This run uses the IHP SG13G2 PDK with a modified .lib file. The gates' delay, capacitance and power values were changed, so the results differ from those of the original IHP SG13G2. The other PDK files (.lef, .gds, wire RC) are unchanged.

$ cat src/rtl/seg7_pkg.sv
// Shared types and glyph tables for the 7-segment bus receiver.
// Pure declarations and a combinational decode helper; no state.
// No handshake; consumers use the helpers combinationally.
package seg7_pkg;

  // Segment vector, bit6=a ... bit1=f, bit0=g.
  typedef logic [6:0] seg_t;

  localparam seg_t SEG_BLANK = 7'h00;
  localparam int   CHASE_LEN = 6;

  // Active-high glyphs for hex values 0..F.
  localparam seg_t HEX_GLYPH [0:15] = '{
    7'h7E, 7'h30, 7'h6D, 7'h79, 7'h33, 7'h5B, 7'h5F, 7'h70,
    7'h7F, 7'h7B, 7'h77, 7'h1F, 7'h4E, 7'h3D, 7'h4F, 7'h47
  };

  // Returns {valid, value}; value is 0 when the pattern is not a glyph.
  function automatic logic [4:0] seg_to_hex(input seg_t p);
    logic [4:0] r;
    r = 5'd0;
    for (int i = 0; i < 16; i++) begin
      if (p == HEX_GLYPH[i]) r = {1'b1, 4'(i)};
    end
    return r;
  endfunction

endpackage

$ cat src/rtl/seg7_debounce.sv
// Two-flop synchroniser plus stability filter for the raw segment bus.
// Accept strobe asserts STABLE_CYCLES edges after the pattern reaches the sync output.
// No backpressure; an accepted pattern is presented for one cycle on acc_*.
module seg7_debounce
  import seg7_pkg::*;
#(
  parameter bit          ACTIVE_LOW    = 1'b1,
  parameter int unsigned STABLE_CYCLES = 3
) (
  input  logic clk,
  input  logic reset,
  input  seg_t seg_i,
  output seg_t pattern_o,
  output logic acc_stb_o,
  output seg_t acc_pat_o
);

  localparam seg_t       RAW_BLANK = ACTIVE_LOW ? 7'h7F : 7'h00;
  localparam logic [3:0] STABLE    = 4'(STABLE_CYCLES);

  seg_t       sync1_q, sync2_q, cand_q, cand_d, pat_q, pat_d, norm;
  logic [3:0] cnt_q, cnt_d;
  logic       acc_stb;
  seg_t       acc_pat;

  assign norm = ACTIVE_LOW ? ~sync2_q : sync2_q;

  // Restart the count on any change; accept when the count would reach STABLE
  // and the stable value differs from what is already published.
  always_comb begin
    cand_d  = cand_q;
    cnt_d   = cnt_q;
    acc_stb = 1'b0;
    acc_pat = cand_q;
    if (norm != cand_q) begin
      cand_d  = norm;
      cnt_d   = 4'd1;
      acc_pat = norm;
      acc_stb = (STABLE == 4'd1) && (norm != pat_q);
    end else if (cnt_q < STABLE) begin
      cnt_d   = cnt_q + 4'd1;
      acc_stb = ((cnt_q + 4'd1) == STABLE) && (cand_q != pat_q);
    end
    pat_d = acc_stb ? acc_pat : pat_q;
  end

  // Synchroniser, candidate, counter and published pattern.
  always_ff @(posedge clk or posedge reset) begin
    if (reset) begin
      sync1_q <= RAW_BLANK;
      sync2_q <= RAW_BLANK;
      cand_q  <= RAW_BLANK;
      cnt_q   <= 4'd0;
      pat_q   <= SEG_BLANK;
    end else begin
      sync1_q <= seg_i;
      sync2_q <= sync1_q;
      cand_q  <= cand_d;
      cnt_q   <= cnt_d;
      pat_q   <= pat_d;
    end
  end

  assign pattern_o = pat_q;
  assign acc_stb_o = acc_stb;
  assign acc_pat_o = acc_pat;

endmodule

$ cat src/rtl/seg7_reader.sv
// Receives a 7-segment bus, classifies accepted patterns, checks chase order, counts errors.
// Outputs update 2+STABLE_CYCLES edges after seg_in settles.
// No backpressure; new_pattern is a one-cycle pulse per accepted change.
module seg7_reader
  import seg7_pkg::*;
#(
  parameter bit          ACTIVE_LOW    = 1'b1,
  parameter int unsigned STABLE_CYCLES = 3
) (
  input  logic       clk,
  input  logic       reset,
  input  logic [6:0] seg_in,
  output logic [6:0] pattern_out,
  output logic       new_pattern,
  output logic       digit_valid,
  output logic [3:0] digit_out,
  output logic       chase_valid,
  output logic [2:0] chase_pos,
  output logic [7:0] err_count
);

  seg_t acc_pat;
  logic acc_stb;

  seg7_debounce #(
    .ACTIVE_LOW   (ACTIVE_LOW),
    .STABLE_CYCLES(STABLE_CYCLES)
  ) u_debounce (
    .clk      (clk),
    .reset    (reset),
    .seg_i    (seg_in),
    .pattern_o(pattern_out),
    .acc_stb_o(acc_stb),
    .acc_pat_o(acc_pat)
  );

  logic       np_q, dv_q, dv_d, cv_q, cv_d, hist_q, hist_d;
  logic [3:0] dig_q, dig_d;
  logic [2:0] pos_q, pos_d, prev_q, prev_d, pos, exp_pos;
  logic [7:0] err_q, err_d;
  logic [4:0] hex;
  logic       is_chase, is_blank, err_inc;

  // Classify the pattern being accepted this cycle and compute next state.
  always_comb begin
    hex      = seg_to_hex(acc_pat);
    is_blank = (acc_pat == SEG_BLANK);
    is_chase = 1'b1;
    pos      = 3'd0;
    case (acc_pat)
      7'h40:   pos = 3'd0;
      7'h20:   pos = 3'd1;
      7'h10:   pos = 3'd2;
      7'h08:   pos = 3'd3;
      7'h04:   pos = 3'd4;
      7'h02:   pos = 3'd5;
      default: is_chase = 1'b0;
    endcase
    exp_pos = (prev_q == 3'(CHASE_LEN - 1)) ? 3'd0 : prev_q + 3'd1;
    err_inc = (!is_blank && !hex[4] && !is_chase) ||
              (is_chase && hist_q && (pos != exp_pos));
    dv_d   = dv_q;
    dig_d  = dig_q;
    cv_d   = cv_q;
    pos_d  = pos_q;
    hist_d = hist_q;
    prev_d = prev_q;
    err_d  = err_q;
    if (acc_stb) begin
      dv_d   = hex[4];
      dig_d  = hex[3:0];
      cv_d   = is_chase;
      pos_d  = pos;
      hist_d = is_chase;
      prev_d = is_chase ? pos : prev_q;
      if (err_inc && (err_q != 8'hFF)) err_d = err_q + 8'd1;
    end
  end

  // Classification, chase history and error counter registers.
  always_ff @(posedge clk or posedge reset) begin
    if (reset) begin
      np_q   <= 1'b0;
      dv_q   <= 1'b0;
      dig_q  <= 4'd0;
      cv_q   <= 1'b0;
      pos_q  <= 3'd0;
      hist_q <= 1'b0;
      prev_q <= 3'd0;
      err_q  <= 8'd0;
    end else begin
      np_q   <= acc_stb;
      dv_q   <= dv_d;
      dig_q  <= dig_d;
      cv_q   <= cv_d;
      pos_q  <= pos_d;
      hist_q <= hist_d;
      prev_q <= prev_d;
      err_q  <= err_d;
    end
  end

  assign new_pattern = np_q;
  assign digit_valid = dv_q;
  assign digit_out   = dig_q;
  assign chase_valid = cv_q;
  assign chase_pos   = pos_q;
  assign err_count   = err_q;

endmodule

$ cat config.mk
export PLATFORM = ihp-sg13g2
export DESIGN_NAME = seg7_reader
export DESIGN_NICKNAME = d
export VERILOG_FILES = /design/src/rtl/seg7_pkg.sv /design/src/rtl/seg7_debounce.sv /design/src/rtl/seg7_reader.sv
export SDC_FILE = /design/constraint.sdc
export NUM_CORES = 1
export LEC_CHECK = 0
export ABC_AREA = 1
export BUFFER_PORTS_ARGS = -buffer_cell sg13g2_buf_4
export CAP_MARGIN = 20
export CORE_MARGIN = 35
export CORE_UTILIZATION = 57
export CTS_CLUSTER_SIZE = 5
export DETAILED_ROUTE_END_ITERATION = 6
export GPL_ROUTABILITY_DRIVEN = 0
export LIB_FILES = /design/modified/sg13g2_stdcell_typ_1p20V_25C.lib
export PLACE_DENSITY = 0.78
export SLEW_MARGIN = 15
export SYNTH_ARGS = -nofsm -noshare
export SYNTH_HDL_FRONTEND = slang
export SYNTH_SLANG_ARGS = --single-unit
$ cat constraint.sdc
create_clock -name clk -period 2 [get_ports clk]
set_input_delay 0.1 -clock clk [delete_from_list [all_inputs] [get_ports clk]]
set_output_delay 0.1 -clock clk [all_outputs]
set_load 0.01 [all_outputs]
$ cat ihp-sg13g2_excerpts/config.mk
# Some lines of ihp-sg13g2/config.mk
# A value set with ?= is a default, which the design's own settings replace.
export DONT_USE_CELLS += \
sg13g2_lgcp_1 \
sg13g2_sighold \
sg13g2_slgcp_1 \
sg13g2_dfrbp_2
export IO_PLACER_V ?= Metal2
export IO_PLACER_H ?= Metal3
export MIN_ROUTING_LAYER    ?= Metal2
export MAX_ROUTING_LAYER    ?= Metal5
$ cat ihp-sg13g2_excerpts/tech.lef
# Some lines of ihp-sg13g2/lef/sg13g2_tech.lef
LAYER Metal1
  TYPE ROUTING ;
  DIRECTION HORIZONTAL ;
  PITCH 0.42 ;
  WIDTH 0.16 ;
END Metal1
LAYER Metal2
  TYPE ROUTING ;
  DIRECTION VERTICAL ;
  PITCH 0.48 ;
  WIDTH 0.20 ;
END Metal2
LAYER Metal3
  TYPE ROUTING ;
  DIRECTION HORIZONTAL ;
  PITCH 0.42 ;
  WIDTH 0.20 ;
END Metal3
LAYER Metal4
  TYPE ROUTING ;
  DIRECTION VERTICAL ;
  PITCH 0.48 ;
  WIDTH 0.20 ;
END Metal4
LAYER Metal5
  TYPE ROUTING ;
  DIRECTION HORIZONTAL ;
  PITCH 0.42 ;
  WIDTH 0.20 ;
END Metal5
# Some lines of ihp-sg13g2/lef/sg13g2_stdcell.lef
SITE CoreSite
  CLASS CORE ;
  SIZE 0.48 BY 3.78 ;
END CoreSite
$ cat ihp-sg13g2_excerpts/setRC.tcl
# Some lines of ihp-sg13g2/setRC.tcl
# Resistance in kohm and capacitance in pF, per um of wire. Final timing uses extracted values instead.
set_layer_rc -layer Metal2 -resistance 2.53519E-03 -capacitance 1.69121E-04
set_layer_rc -layer Metal3 -resistance 1.54329E-03 -capacitance 1.82832E-04
set_layer_rc -layer Metal4 -resistance 6.31424E-04 -capacitance 1.66454E-04
set_layer_rc -layer Metal5 -resistance 6.84051E-04 -capacitance 8.57431E-05
set_wire_rc -signal -resistance 2.07259E-03 -capacitance 1.73072E-04
set_wire_rc -clock -resistance 2.48603E-03 -capacitance 1.44812E-04
$ cat ihp-sg13g2_excerpts/modified/cells.lib
/* Modified .lib (not the original IHP SG13G2 values) */
/* Excerpt of the modified library that the flow read. Cells: for some kinds of gate, the type with
   the most total area after synthesis of run 1. Some cells of the worst setup path after synthesis
   of run 1 are included. Delay tables are given for some arcs of that path, cut to the rows and
   columns near its slews and loads. The other tables are samples, cut to their first index points.
   Everything else is left out. */
/* /design/modified/sg13g2_stdcell_typ_1p20V_25C.lib (modified) */
library (sg13g2_stdcell_typ_1p20V_25C) {
  delay_model : table_lookup;
  capacitive_load_unit (1,pf);
  leakage_power_unit : "1pW";
  time_unit : "1ns";
  voltage_unit : "1V";
  nom_voltage : 1.2;
  power_lut_template (POWER_7x7ds1) {
    variable_1 : input_transition_time;
    variable_2 : total_output_net_capacitance;
  }
  lu_table_template (TIMING_DELAY_7x7ds1) {
    variable_1 : input_net_transition;
    variable_2 : total_output_net_capacitance;
  }
  power_lut_template (passive_POWER_7x1ds1) {
    variable_1 : input_transition_time;
  }
  cell (sg13g2_a21oi_1) {
    area : 9.072;
    cell_leakage_power : 106.464;
    pin (Y) {
      direction : "output";
      function : "!((A1*A2)+B1)";
      max_capacitance : 0.3;
      timing () {
        related_pin : "A1";
        timing_sense : negative_unate;
        timing_type : combinational;
        cell_rise (TIMING_DELAY_7x7ds1) {
          index_1 ("0.0186, 0.0966");
          index_2 ("0.001, 0.0234, 0.039");
          values ( \
            "0.0384664, 0.146536, 0.220364", \
            "0.0595712, 0.173153, 0.247328" \
          );
        }
      }
    }
    pin (A1) {
      direction : "input";
      capacitance : 0.00313448;
    }
    pin (A2) {
      direction : "input";
      capacitance : 0.00317147;
    }
    pin (B1) {
      direction : "input";
      capacitance : 0.00299342;
    }
  }
  cell (sg13g2_buf_1) {
    area : 7.2576;
    cell_leakage_power : 88.2536;
    pin (X) {
      direction : "output";
      function : "A";
      max_capacitance : 0.3;
      timing () {
        related_pin : "A";
        timing_sense : positive_unate;
        timing_type : combinational;
        cell_rise (TIMING_DELAY_7x7ds1) {
          index_1 ("0.0186, 0.0966, 0.174");
          index_2 ("0.001, 0.0234");
          values ( \
            "0.0467188, 0.108396", \
            "0.0779958, 0.140274", \
            "0.0975607, 0.160532" \
          );
        }
      }
    }
    pin (A) {
      direction : "input";
      capacitance : 0.00228602;
    }
  }
  cell (sg13g2_dfrbpq_1) {
    area : 48.9888;
    cell_leakage_power : 510.516;
    pin (Q) {
      direction : "output";
      function : "IQ";
      max_capacitance : 0.3;
      timing () {
        related_pin : "CLK";
        timing_sense : non_unate;
        timing_type : rising_edge;
        cell_rise (TIMING_DELAY_7x7ds1) {
          index_1 ("0.0186, 0.0966");
          index_2 ("0.0234, 0.039");
          values ( \
            "0.292454, 0.349631", \
            "0.342807, 0.400137" \
          );
        }
      }
    }
    pin (CLK) {
      direction : "input";
      capacitance : 0.0034621;
      internal_power () {
        rise_power (passive_POWER_7x1ds1) {
          index_1 ("0.0186, 0.0966, 0.174");
          values ( \
            "0.0173435, 0.016737, 0.0167784" \
          );
        }
      }
    }
    pin (D) {
      direction : "input";
      capacitance : 0.00177452;
    }
    pin (RESET_B) {
      direction : "input";
      capacitance : 0.00635832;
    }
    ff (IQ,IQN) {
      clear : "RESET_B'";
      clocked_on : "CLK";
      next_state : "D";
    }
  }
  cell (sg13g2_inv_1) {
    area : 5.4432;
    cell_leakage_power : 91.9847;
    pin (Y) {
      direction : "output";
      function : "!(A)";
      max_capacitance : 0.3;
      internal_power () {
        related_pin : "A";
        rise_power (POWER_7x7ds1) {
          index_1 ("0.0186, 0.0966");
          index_2 ("0.001, 0.0234, 0.039");
          values ( \
            "0.00200425, 0.00257734, 0.00256946", \
            "0.00200365, 0.00225832, 0.00235951" \
          );
        }
      }
    }
    pin (A) {
      direction : "input";
      capacitance : 0.0028101;
    }
  }
  cell (sg13g2_inv_4) {
    area : 10.8864;
    pin (Y) {
      direction : "output";
      function : "!(A)";
      max_capacitance : 1.2;
      timing () {
        related_pin : "A";
        timing_sense : negative_unate;
        timing_type : combinational;
        cell_fall (TIMING_DELAY_7x7ds1) {
          index_1 ("0.0186, 0.0966, 0.174, 0.3294");
          index_2 ("0.001, 0.0936");
          values ( \
            "0.0148008, 0.065624", \
            "0.0291021, 0.107086", \
            "0.0363398, 0.137981", \
            "0.0453679, 0.184234" \
          );
        }
      }
    }
    pin (A) {
      direction : "input";
      capacitance : 0.0109967;
    }
  }
  cell (sg13g2_nand2_1) {
    area : 7.2576;
    cell_leakage_power : 105.619;
    pin (Y) {
      direction : "output";
      function : "!(A*B)";
      max_capacitance : 0.3;
    }
    pin (A) {
      direction : "input";
      capacitance : 0.0026262;
    }
    pin (B) {
      direction : "input";
      capacitance : 0.00271009;
    }
  }
  cell (sg13g2_nand2_2) {
    area : 10.8864;
    pin (Y) {
      direction : "output";
      function : "!(A*B)";
      max_capacitance : 0.6;
      timing () {
        related_pin : "B";
        timing_sense : negative_unate;
        timing_type : combinational;
        cell_fall (TIMING_DELAY_7x7ds1) {
          index_1 ("0.0186, 0.0966");
          index_2 ("0.001, 0.0468");
          values ( \
            "0.0372292, 0.147835", \
            "0.0636646, 0.18887" \
          );
        }
      }
    }
    pin (A) {
      direction : "input";
      capacitance : 0.00508837;
    }
    pin (B) {
      direction : "input";
      capacitance : 0.00519895;
    }
  }
  cell (sg13g2_nor2_1) {
    area : 7.2576;
    cell_leakage_power : 75.4604;
    pin (Y) {
      direction : "output";
      function : "!(A+B)";
      max_capacitance : 0.3;
      timing () {
        related_pin : "A";
        timing_sense : negative_unate;
        timing_type : combinational;
        cell_fall (TIMING_DELAY_7x7ds1) {
          index_1 ("0.0186, 0.0966");
          index_2 ("0.001, 0.0234, 0.039");
          values ( \
            "0.0233867, 0.0712933, 0.103469", \
            "0.0478361, 0.11462, 0.149194" \
          );
        }
      }
      timing () {
        related_pin : "B";
        timing_sense : negative_unate;
        timing_type : combinational;
        cell_rise (TIMING_DELAY_7x7ds1) {
          index_1 ("0.0186, 0.0966");
          index_2 ("0.001, 0.0234");
          values ( \
            "0.0329626, 0.156132", \
            "0.054236, 0.188965" \
          );
        }
      }
      internal_power () {
        related_pin : "B";
        rise_power (POWER_7x7ds1) {
          index_1 ("0.0186, 0.0966, 0.174");
          index_2 ("0.001, 0.0234");
          values ( \
            "0.00227585, 0.00270153", \
            "0.00219086, 0.00244346", \
            "0.00234786, 0.00242092" \
          );
        }
      }
    }
    pin (A) {
      direction : "input";
      capacitance : 0.00249336;
    }
    pin (B) {
      direction : "input";
      capacitance : 0.00239363;
    }
  }
  cell (sg13g2_nor3_2) {
    area : 16.3296;
    pin (Y) {
      direction : "output";
      function : "!(A+B+C)";
      max_capacitance : 0.6;
      timing () {
        related_pin : "B";
        timing_sense : negative_unate;
        timing_type : combinational;
        cell_rise (TIMING_DELAY_7x7ds1) {
          index_1 ("0.0186, 0.0966");
          index_2 ("0.001, 0.0468, 0.078");
          values ( \
            "0.0601687, 0.250537, 0.37818", \
            "0.0829965, 0.277594, 0.40574" \
          );
        }
      }
    }
    pin (A) {
      direction : "input";
      capacitance : 0.00472295;
    }
    pin (B) {
      direction : "input";
      capacitance : 0.00471648;
    }
    pin (C) {
      direction : "input";
      capacitance : 0.00456892;
    }
  }
  cell (sg13g2_o21ai_1) {
    area : 9.072;
    cell_leakage_power : 181.095;
    pin (Y) {
      direction : "output";
      function : "!((A1+A2)*B1)";
      max_capacitance : 0.3;
      timing () {
        related_pin : "A1";
        timing_sense : negative_unate;
        timing_type : combinational;
        cell_rise (TIMING_DELAY_7x7ds1) {
          index_1 ("0.0186, 0.0966");
          index_2 ("0.001, 0.0234");
          values ( \
            "0.0728572, 0.243753", \
            "0.10393, 0.279075" \
          );
        }
      }
    }
    pin (A1) {
      direction : "input";
      capacitance : 0.00374242;
    }
    pin (A2) {
      direction : "input";
      capacitance : 0.00370807;
    }
    pin (B1) {
      direction : "input";
      capacitance : 0.00356269;
    }
  }
  cell (sg13g2_xnor2_1) {
    area : 14.5152;
    cell_leakage_power : 202.558;
    pin (Y) {
      direction : "output";
      function : "!(A^B)";
      max_capacitance : 0.3;
      timing () {
        related_pin : "A";
        timing_sense : non_unate;
        timing_type : combinational;
        cell_rise (TIMING_DELAY_7x7ds1) {
          index_1 ("0.0186, 0.0966");
          index_2 ("0.001, 0.0234");
          values ( \
            "0.0549401, 0.188279", \
            "0.0827572, 0.220769" \
          );
        }
      }
    }
    pin (A) {
      direction : "input";
      capacitance : 0.00545314;
    }
    pin (B) {
      direction : "input";
      capacitance : 0.00493566;
    }
  }
}
Results with the modified .lib:
======== Cells and area after synthesis of run 1, for the excerpt's cell types ========
cells by type
  cell type        count  total area (um2)
  dfrbpq_1         53     2,596.4
  nor2_1           75     544.3
  inv_1            43     234.1
  a21oi_1          22     199.6
  nand2_1          25     181.4
  xnor2_1          9      130.6
  o21ai_1          9      81.6
  nor3_2           2      32.7
  buf_1            2      14.5
  inv_4            1      10.9
  nand2_2          1      10.9
  other types (8)  61     613.2
  total            303    4,650.2

======== Worst setup path after synthesis of run 1, arc by arc ========
Ideal clock, no wire load.
start of the path
  path kind ............................... register to register
  launch clock arrival .................... 0.0000 ns
arc by arc
  cell type  pins    edges       input transition (ns)  load (pF)  arc delay (ns)
  dfrbpq_1   CLK->Q  rise->rise  0.0000                 0.0248     0.2855
  inv_4      A->Y    rise->fall  0.1435                 0.0177     0.0501
  nor2_1     B->Y    fall->rise  0.0358                 0.0025     0.0459
  nor2_1     A->Y    rise->fall  0.0401                 0.0048     0.0391
  nor3_2     A->Y    fall->rise  0.0277                 0.0082     0.0978
  nand2_2    B->Y    rise->fall  0.0856                 0.0100     0.0840
  nor3_2     B->Y    fall->rise  0.0534                 0.0227     0.1615
  nand3_1    C->Y    rise->fall  0.1649                 0.0172     0.2286
  nor2_2     A->Y    fall->rise  0.1885                 0.0196     0.1389
  nor2_1     B->Y    rise->fall  0.1064                 0.0023     0.0459
  nor2_1     B->Y    fall->rise  0.0373                 0.0018     0.0424
end of the path
  arrival time ............................ 1.2198 ns
  data required time ...................... 1.8410 ns
  setup slack ............................. 0.6212 ns

Results with the modified .lib:
==> flow_summary.json, run 1 <==
{
  "status": "finished clean",
  "synth_top_cell_area_share_pct": 55.8,
  "maxCapViolCount": 0,
  "crit_arrival_ps": 1770,
  "worst_slew_pin_slew_ps": 257,
  "drv_fanout": 0,
  "syn_to_final_growth_pct": 18.2,
  "post_cts.repair.setup_buffers": 0,
  "synth_fp_nets": 312,
  "hold_buffers": 7,
  "cts.root.buffer_cell": "buf_4",
  "drive_gt1_share_pct": 14.5,
  "grt_pass1_vias": 2047,
  "die_w_um": 160,
  "synth.most_common_cell": "nor2_1",
  "num_io_pins": 34,
  "antenna_found_initial": 0,
  "cpLargestDelayFamily": "simple AND/OR/NAND/NOR gates",
  "path_buf_inv": 1,
  "clkLatencyLatePin_ps": 230,
  "fin_nets": 374,
  "dieArea_sq_mm": 0.0257,
  "yosysSeqAreaShare_pct": 55.8,
  "firstDrtPassIters": 4,
  "rsz0062_at_grt": "no",
  "yosysWarningCount": 1,
  "dr.first_iter.drc_count": 128,
  "die_h_um": 160,
  "synth.largest_area_cell": "dfrbpq_1",
  "grt_max_degree": 9,
  "num_antenna_cells": 0,
  "drc": 0,
  "cts_max_level": 3,
  "cp_slowest_stage_delay_ps": 350,
  "timing.setup.tns_ps": 0,
  "core_sq_mm": 0.00785,
  "clock-sinks": 53,
  "p_leak_nw": 218,
  "fmax_mhz": 588,
  "synthTopCellsByArea": "dfrbpq_1 (56%), nor2_1 (12%), nor3_1 (5.1%), inv_1 (5.0%), a21oi_1 (4.3%)",
  "crit_slowest_cell": "dfrbpq_1",
  "endpoint_kind": "flop",
  "crit_chain": "inv_4 -> nor2_1 -> nor2_1 -> nor3_2 -> nand2_2 -> nor3_2 -> nand3_1 -> nor2_2 -> nor2_1 -> nor2_1",
  "instances_no_fill": 366,
  "crit_fanout": 8,
  "ys_top_cells_by_count": "nor2_1 (75), dfrbpq_1 (53), inv_1 (43), nor3_1 (26), nand2_1 (25)",
  "wl_mm": 8.10,
  "grt_use_total_pct": 4.31,
  "taps": 0,
  "crit_top_cell": "nor2_1",
  "maxSlewViolCount": 0,
  "setup_viol": 0,
  "vdd_drop_max_uv": 4470,
  "r2r_start": "u_debounce.sync2_q[6]$_DFF_PP1_",
  "syn_area_per_cell_sq_um": 15.3,
  "worstSetupPathType": "reg -> reg",
  "slew-limit-headroom_pct": 89.8,
  "syn_inst": 303,
  "wl_per_cell_um": 22.1,
  "layout_min_cycle_time_ps": 1700,
  "grt_pass1_wl_mm": 12.7,
  "clkTransAtPathRegs_ps": 50,
  "via_per_inst": 5.57,
  "dpl_cell_area_sq_mm": 0.00521,
  "hpwl_mm": 6.36,
  "power_density_mw_per_mm2": 534,
  "startpoint": "u_debounce.sync2_q[6]$_DFF_PP1_",
  "yosysUniqueCellTypes": 19,
  "synthFlopType": "dfrbpq_1",
  "period_share_pct": 85.1,
  "tritoncts": "built",
  "cts_resized": 0,
  "syn_area_sq_mm": 0.00465,
  "via_count": 2040,
  "start_kind": "flop",
  "fin_skew_ps": 7.53,
  "fin_area_sq_mm": 0.00550,
  "ant_nets": 0,
  "io_buffers": 33,
  "overflow": 0,
  "initial_utilization_pct": 59.3,
  "dp.cells": 347,
  "cp.required_ps": 2070,
  "cts_inserted_buffers": 9,
  "clk_path_buf_depth": 2,
  "rows": 23,
  "ys_ff_latch": 53,
  "hold_class": "in -> async",
  "finalHoldViolations": 0
}
[where the power goes]
part / internal, W / switching (W)
combinational: 0.0000475 / 0.0000458
sequential: 0.00225 / 0.0000110
clock: 0.000335 / 0.000253
total: 0.00263 / 0.000310
[cell type report]
class,count,area [sq um]
Inverter,45,252
Sequential cell,53,2600
Multi-Input combinational cell,203,1790
Timing Repair Buffer,53,688
Fill cell,375,2350
Clock buffer,12,174
[layout by cell type, fill, tap and decap left out, drive strengths merged]
| cell type | instances |
|---|---|
| dfrbpq | 53 |
| a21oi | 22 |
| nand2 | 26 |
| dlygate4sd3 | 7 |
| o21ai | 9 |
| nor3 | 28 |
| a22oi | 2 |
| nor2 | 78 |
| nor2b | 9 |
| nor4 | 2 |
| inv | 45 |
| nand3 | 9 |
| xnor2 | 9 |
| buf | 58 |
| xor2 | 9 |
[sequential cells by signal (all words and copies together) (netlist names)]
signal	flops
chase_pos	3
digit_out	4
digit_valid	1
err_count	8
hist_q	1
new_pattern	1
prev_q	3
u_debounce.cand_q	7
u_debounce.cnt_q	4
u_debounce.pattern_o	7
u_debounce.sync1_q	7
u_debounce.sync2_q	7
[metal layers]
metal   global-route usage (%)  wire, um  vias to the layer above  part of all wire [%]
Metal1                       -         -                     1125                     -
Metal2                    11.1      4420                      869                    55
Metal3                    6.63      3400                       46                    42
Metal4                       0       273                        0                   3.4
Metal5                       0         0                        -                     0
[kinds of logic after synthesis]
logic type	synth area share, %
AND/OR/NAND/NOR	26.3
XOR/XNOR	5.62
AO/OA/AOI/OAI	6.51
buffers and inverters	5.74
flip-flops	55.8
[path summary, 6_finish.rpt]
path,endpoint,slack (ps),depth (start not counted)
worst max-delay path,err_count[3]$_DFFE_PP0P_,300,10
worst min-delay path,u_debounce.sync1_q[3]$_DFF_PP1_,260,2
worst max register to register,err_count[3]$_DFFE_PP0P_,300,10
worst min register to register,u_debounce.sync2_q[5]$_DFF_PP1_,260,0
max in group asynchronous,u_debounce.cnt_q[3]$_DFFE_PP0P_,1190,4
min in group clk,u_debounce.sync2_q[5]$_DFF_PP1_,260,0
[stage by stage]
step	total power (W)	hold slack, ps	utilization, %	setup slack (ps)
floorplan	0.00234	161	-	505
global placement	0.00237	227	66.4	387
detailed placement	0.00237	229	66.4	341
CTS	0.00295	262	70.1	309
global route	0.00299	269	70.1	172
finish	0.00294	256	70.1	298
Note: power is estimated with default switching activity, not from simulation.
==> run 2, diff against run 1 <==
Settings changed: PLACE_DENSITY 0.78 to 0.86, RECOVER_POWER from default to 25.
Results with the modified .lib:
==> run 2 against run 1 <==
Net effect: power decreased by 0.48%; combinational power decreased by 4.1%; maximum frequency decreased by 2.0%; count of clock-buffer cells in the layout unchanged; die area unchanged.
==> flow_summary.json, run 2 (synthesis results as in run 1) <==
{
  "rrSetupSlack_ps": 260,
  "fin_skew_ps": 4.91,
  "grt_pass1_wl_mm": 12.6,
  "p_leak_nw": 223,
  "worstSetupPathType": "reg -> reg",
  "crit_fanout": 8,
  "start_kind": "flop",
  "fin_area_sq_mm": 0.00549,
  "clk_path_buf_depth": 2,
  "pre_cts_slack_ps": 330,
  "tritoncts": "built",
  "rows": 23,
  "clkLatencyLatePin_ps": 220,
  "maxCapViolCount": 0,
  "dieArea_sq_mm": 0.0257,
  "ant_nets": 0,
  "cp_slowest_stage_delay_ps": 370,
  "antenna_found_initial": 0,
  "grt_max_degree": 9,
  "dpl_cell_area_sq_mm": 0.00520,
  "vdd_drop_max_uv": 5080,
  "dp.cells": 346,
  "wl_metal4_um": 299,
  "routed-wl-metal3_mm": 3.21,
  "cts_inserted_buffers": 9,
  "num_antenna_cells": 0,
  "overflow": 0,
  "instances_no_fill": 365,
  "drive_gt1_share_pct": 12.3,
  "grt_pass1_vias": 2063,
  "drc": 0,
  "num_io_pins": 34,
  "crit_top_cell": "nor2_1",
  "timing.setup.tns_ps": 0,
  "drv_fanout": 0,
  "post_cts.repair.setup_buffers": 0,
  "die_w_um": 160,
  "status": "finished clean",
  "clock-sinks": 53,
  "dr.first_iter.drc_count": 95,
  "cts_max_level": 3,
  "period_share_pct": 86.8,
  "via_per_inst": 5.64,
  "wl_mm": 7.89,
  "cts_resized": 0,
  "fin_nets": 373,
  "setup_viol": 0,
  "largest_reg_flops": 8,
  "cts.root.buffer_cell": "buf_4",
  "finalHoldViolations": 0,
  "hold_buffers": 7,
  "hold_class": "reg -> reg",
  "firstDrtPassIters": 4,
  "initial_utilization_pct": 59.3,
  "rsz0062_at_grt": "no",
  "syn_to_final_growth_pct": 18.1,
  "highest_layer": "Metal4",
  "taps": 0,
  "io_buffers": 33,
  "grt_use_total_pct": 4.28,
  "hpwl_mm": 6.34,
  "layout_commonest_cell": "nor2_1",
  "wl_per_cell_um": 21.6,
  "crit_chain": "inv_4 -> nor2_1 -> nor2_1 -> nor3_2 -> nand2_2 -> nor3_2 -> nand3_1 -> nor2_2 -> nor2_1 -> nor2_1",
  "maxSlewViolCount": 0,
  "via_count": 2058,
  "worst_slew_pin_slew_ps": 255,
  "fmax_mhz": 576,
  "layout_min_cycle_time_ps": 1740,
  "crit_slowest_cell": "dfrbpq_1",
  "cp.required_ps": 2060,
  "crit_arrival_ps": 1800,
  "core_sq_mm": 0.00785,
  "die_h_um": 160,
  "endpoint_kind": "flop",
  "power_density_mw_per_mm2": 533,
  "wl_metal2_mm": 4.39,
  "clkTransAtPathRegs_ps": 50,
  "layout_common_cells": "nor2_1 (75), dfrbpq_1 (53), inv_1 (43), buf_4 (37), nor3_1 (26)",
  "worst_slack_ps": 264,
  "slew-limit-headroom_pct": 89.8
}
## run 2: cell types whose count changed in the layout (fill, tap and decap cells not counted)
cell and delta:
buf_4 -8, dlygate4sd2_1 +8, buf_1 -1
## run 2: layout make-up
class                   instances  area [sq um]
fillers                       362          2360
flip-flops and latches         53          2600
repair buffers                 52           680
inverters                      45           252
multi-input cells             203          1790
clock buffers                  12           174
## run 2: metal layers
layer | vias to the layer above | global-route usage [%]
Metal1 | 1118 | -
Metal2 | 896 | 10.9
Metal3 | 44 | 6.60
Metal4 | 0 | 0
Metal5 | - | 0
## run 2: power by group
part,switching (W),internal (W),total [W]
Sequential,0.0000113,0.00225,0.00226
Combinational,0.0000444,0.0000450,0.0000895
Clock,0.000242,0.000335,0.000577
Total,0.000297,0.00263,0.00292
## run 2: final timing paths
| check | depth (start not counted) | end | from |
|---|---|---|---|
| worst min-delay path | 0 | u_debounce.sync2_q[3]$_DFF_PP1_ | u_debounce.sync1_q[3]$_DFF_PP1_ |
| worst max register to register | 10 | err_count[6]$_DFFE_PP0P_ | u_debounce.sync2_q[6]$_DFF_PP1_ |
| worst max-delay path | 10 | err_count[6]$_DFFE_PP0P_ | u_debounce.sync2_q[6]$_DFF_PP1_ |
| max in group asynchronous | 4 | u_debounce.sync2_q[2]$_DFF_PP1_ | reset |
| min in group asynchronous | 2 | err_count[7]$_DFFE_PP0P_ | reset |
| worst min register to register | 0 | u_debounce.sync2_q[3]$_DFF_PP1_ | u_debounce.sync1_q[3]$_DFF_PP1_ |
## run 2: critical path: cells and delay by family, from the launching register on
kind	cells	cell delay (ps)
and+or+nand+nor	9	1150
DFF	1	370
buffers and inverters	1	70
## run 2: metrics by stage
stage	total power, W	util, %	hold WS [ps]
floorplan	0.00234	-	161
global placement	0.00236	66.3	227
detailed placement	0.00237	66.3	228
CTS	0.00294	70.0	161
global route	0.00298	70.0	270
finish	0.00292	70.0	257
==> run 3, diff against run 2 <==
--- a/config.mk
+++ b/config.mk
@@ -10,10 +10,10 @@
 export CAP_MARGIN = 20
 export CORE_MARGIN = 35
-export CORE_UTILIZATION = 57
+export CORE_UTILIZATION = 62
 export CTS_CLUSTER_SIZE = 5
 export DETAILED_ROUTE_END_ITERATION = 6
 export GPL_ROUTABILITY_DRIVEN = 0
 export LIB_FILES = /design/modified/sg13g2_stdcell_typ_1p20V_25C.lib
-export PLACE_DENSITY = 0.86
+export PLACE_DENSITY = 0.92
 export RECOVER_POWER = 25
 export SLEW_MARGIN = 15
==> constraint.sdc (replaced) <==
create_clock -name clk -period 2.2 [get_ports clk]
set_input_delay 0.33 -clock clk [delete_from_list [all_inputs] [get_ports clk]]
set_output_delay 0.33 -clock clk [all_outputs]
set_load 0.01 [all_outputs]
Results with the modified .lib:
==> run 3 against run 2 <==
Net effect: sequential cell count unchanged; global-route usage increased by 0.22 points; core utilization rose by 5.0 points; register-to-register slack improved by 210 ps; cell area decreased by 1.8%; critical path depth stayed put; clock skew increased by 0.85 ps; sequential share of layout area increased by 0.88 points; critical path type unchanged; final cell count down 1.1%; combinational power decreased by 20%; sequential power fell by 9.3%; wire length rose by 1.7%.
==> flow_summary.json, run 3 (synthesis results as in run 1) <==
{
  "status": "finished clean",
  "p_clk_share_pct": 19.8,
  "hpwl_mm": 6.56,
  "worst_slew_pin_slew_ps": 264,
  "wl_mm": 8.03,
  "firstDrtPassIters": 4,
  "cts_inserted_buffers": 9,
  "switching_share_pct": 10.2,
  "finalPower_w": 0.00265,
  "io_buffers": 33,
  "cts_max_level": 3,
  "power_density_mw_per_mm2": 492,
  "core_sq_mm": 0.00719,
  "worst_r2r_endpoint": "err_count[3]$_DFFE_PP0P_",
  "clkTransAtPathRegs_ps": 50,
  "maxCapViolCount": 0,
  "maxSlewViolCount": 0,
  "finalHoldViolations": 0,
  "crit_chain": "inv_1 -> nor2_1 -> nor2_1 -> nor3_2 -> nand2_2 -> nor3_2 -> nand3_1 -> nor2_2 -> nor2_1 -> nor2_1",
  "layout_common_cells": "nor2_1 (75), dfrbpq_1 (53), inv_1 (45), buf_4 (37), nor3_1 (26)",
  "clk_path_buf_depth": 2,
  "rrSetupSlack_ps": 480,
  "overflow": 0,
  "cts_resized": 0,
  "hold_start": "u_debounce.sync1_q[3]$_DFF_PP1_",
  "dieArea_sq_mm": 0.0245,
  "layout_commonest_cell": "nor2_1",
  "initial_utilization_pct": 64.7,
  "num_antenna_cells": 0,
  "die_w_um": 157,
  "worstRegToRegCells": 10,
  "rsz0062_at_grt": "no",
  "worstSetupPathType": "reg -> reg",
  "drc": 0,
  "cp_slowest_stage_delay_ps": 330,
  "clkLatencyLatePin_ps": 220,
  "rows": 22,
  "crit_top_cell": "nor2_1",
  "hold_class": "reg -> reg",
  "p_seq_share_pct": 77.5,
  "grt_pass1_wl_mm": 12.5,
  "clock-sinks": 53,
  "hold_buffers": 0,
  "largest_reg_flops": 8,
  "fin_nets": 369,
  "startpoint": "u_debounce.sync2_q[6]$_DFF_PP1_",
  "post_cts.repair.setup_buffers": 0,
  "drv_fanout": 0,
  "r2r_start": "u_debounce.sync2_q[6]$_DFF_PP1_",
  "start_kind": "flop",
  "highest_layer": "Metal5",
  "routed-wl-metal3_mm": 3.16,
  "cts.root.buffer_cell": "buf_4",
  "p_sw_w": 0.000271,
  "die_h_um": 157,
  "via_count": 2056,
  "endpoint_kind": "flop",
  "dp.cells": 349,
  "crit_fanout": 8,
  "syn_to_final_growth_pct": 15.9,
  "dr.first_iter.drc_count": 81,
  "num_io_pins": 34,
  "internal_power_w": 0.00238,
  "n_fill_cell": 321,
  "instances_no_fill": 361,
  "crit_end": "err_count[3]$_DFFE_PP0P_",
  "whs_ps": 259,
  "wl_metal4_um": 261,
  "vdd_drop_max_uv": 3920,
  "slew-limit-headroom_pct": 89.5,
  "p_leak_nw": 169,
  "cp.required_ps": 2260,
  "grt_max_degree": 9,
  "grt_pass1_vias": 2012,
  "critical_path_depth": 10,
  "fin_skew_ps": 5.76,
  "cpLargestDelayFamily": "simple AND/OR/NAND/NOR gates",
  "crit_arrival_ps": 1790,
  "setup_viol": 0,
  "path_buf_inv": 1,
  "p_comb_share_pct": 2.7,
  "tritoncts": "built",
  "fmax_mhz": 580,
  "wl_per_cell_um": 22.2,
  "crit_slowest_cell": "dfrbpq_1",
  "grt_use_total_pct": 4.49,
  "taps": 0,
  "ant_nets": 0,
  "period_share_pct": 78.4,
  "layout_min_cycle_time_ps": 1720,
  "wl_metal2_mm": 4.60,
  "via_per_inst": 5.70,
  "antenna_found_initial": 0,
  "timing.setup.tns_ps": 0,
  "drive_gt1_share_pct": 11.9
}
-- run 3: final cells by class --
| class | instances | area [sq um] | area share [%] |
|---|---|---|---|
| Inverter | 45 | 245 | 4.54 |
| Timing Repair Buffer | 48 | 588 | 10.9 |
| Multi-Input combinational cell | 203 | 1790 | 33.2 |
| Sequential cell | 53 | 2600 | 48.2 |
| Clock buffer | 12 | 174 | 3.23 |
-- run 3: metrics by stage --
step,setup slack [ps],utilization [%],cell area (sq um)
4_1_cts,528,75.1,5400
2_1_floorplan,475,-,4650
3_3_place_gp,617,72.7,5220
5_1_grt,309,75.0,5390
3_5_place_dp,559,72.7,5220
6_report,476,75.0,5390
-- run 3: power by group through the flow --
stage	registers, W	clock network [W]	logic (W)
after floorplan	0.00208	0	0.0000456
after global placement	0.00208	0	0.0000715
after detailed placement	0.00208	0	0.0000737
after CTS	0.00205	0.000537	0.0000742
after global routing	0.00205	0.000569	0.0000788
final	0.00205	0.000526	0.0000717
-- run 3: worst min path at each step --
stage | endpoint | slack, ps | cells past startpoint
floorplan | u_debounce.sync2_q[0]$_DFF_PP1_ | 250 | 0
global placement | u_debounce.sync2_q[2]$_DFF_PP1_ | 250 | 0
detailed placement | u_debounce.sync2_q[6]$_DFF_PP1_ | 250 | 0
CTS | u_debounce.sync1_q[4]$_DFF_PP1_ | 220 | 2
global route | u_debounce.sync2_q[3]$_DFF_PP1_ | 260 | 0
finish | u_debounce.sync2_q[3]$_DFF_PP1_ | 260 | 0
-- run 3: layer usage --
layer   vias to the layer above  GRT usage (%)
Metal1                     1118              -
Metal2                      880           12.1
Metal3                       54           6.48
Metal4                        4              0
Metal5                        -              0
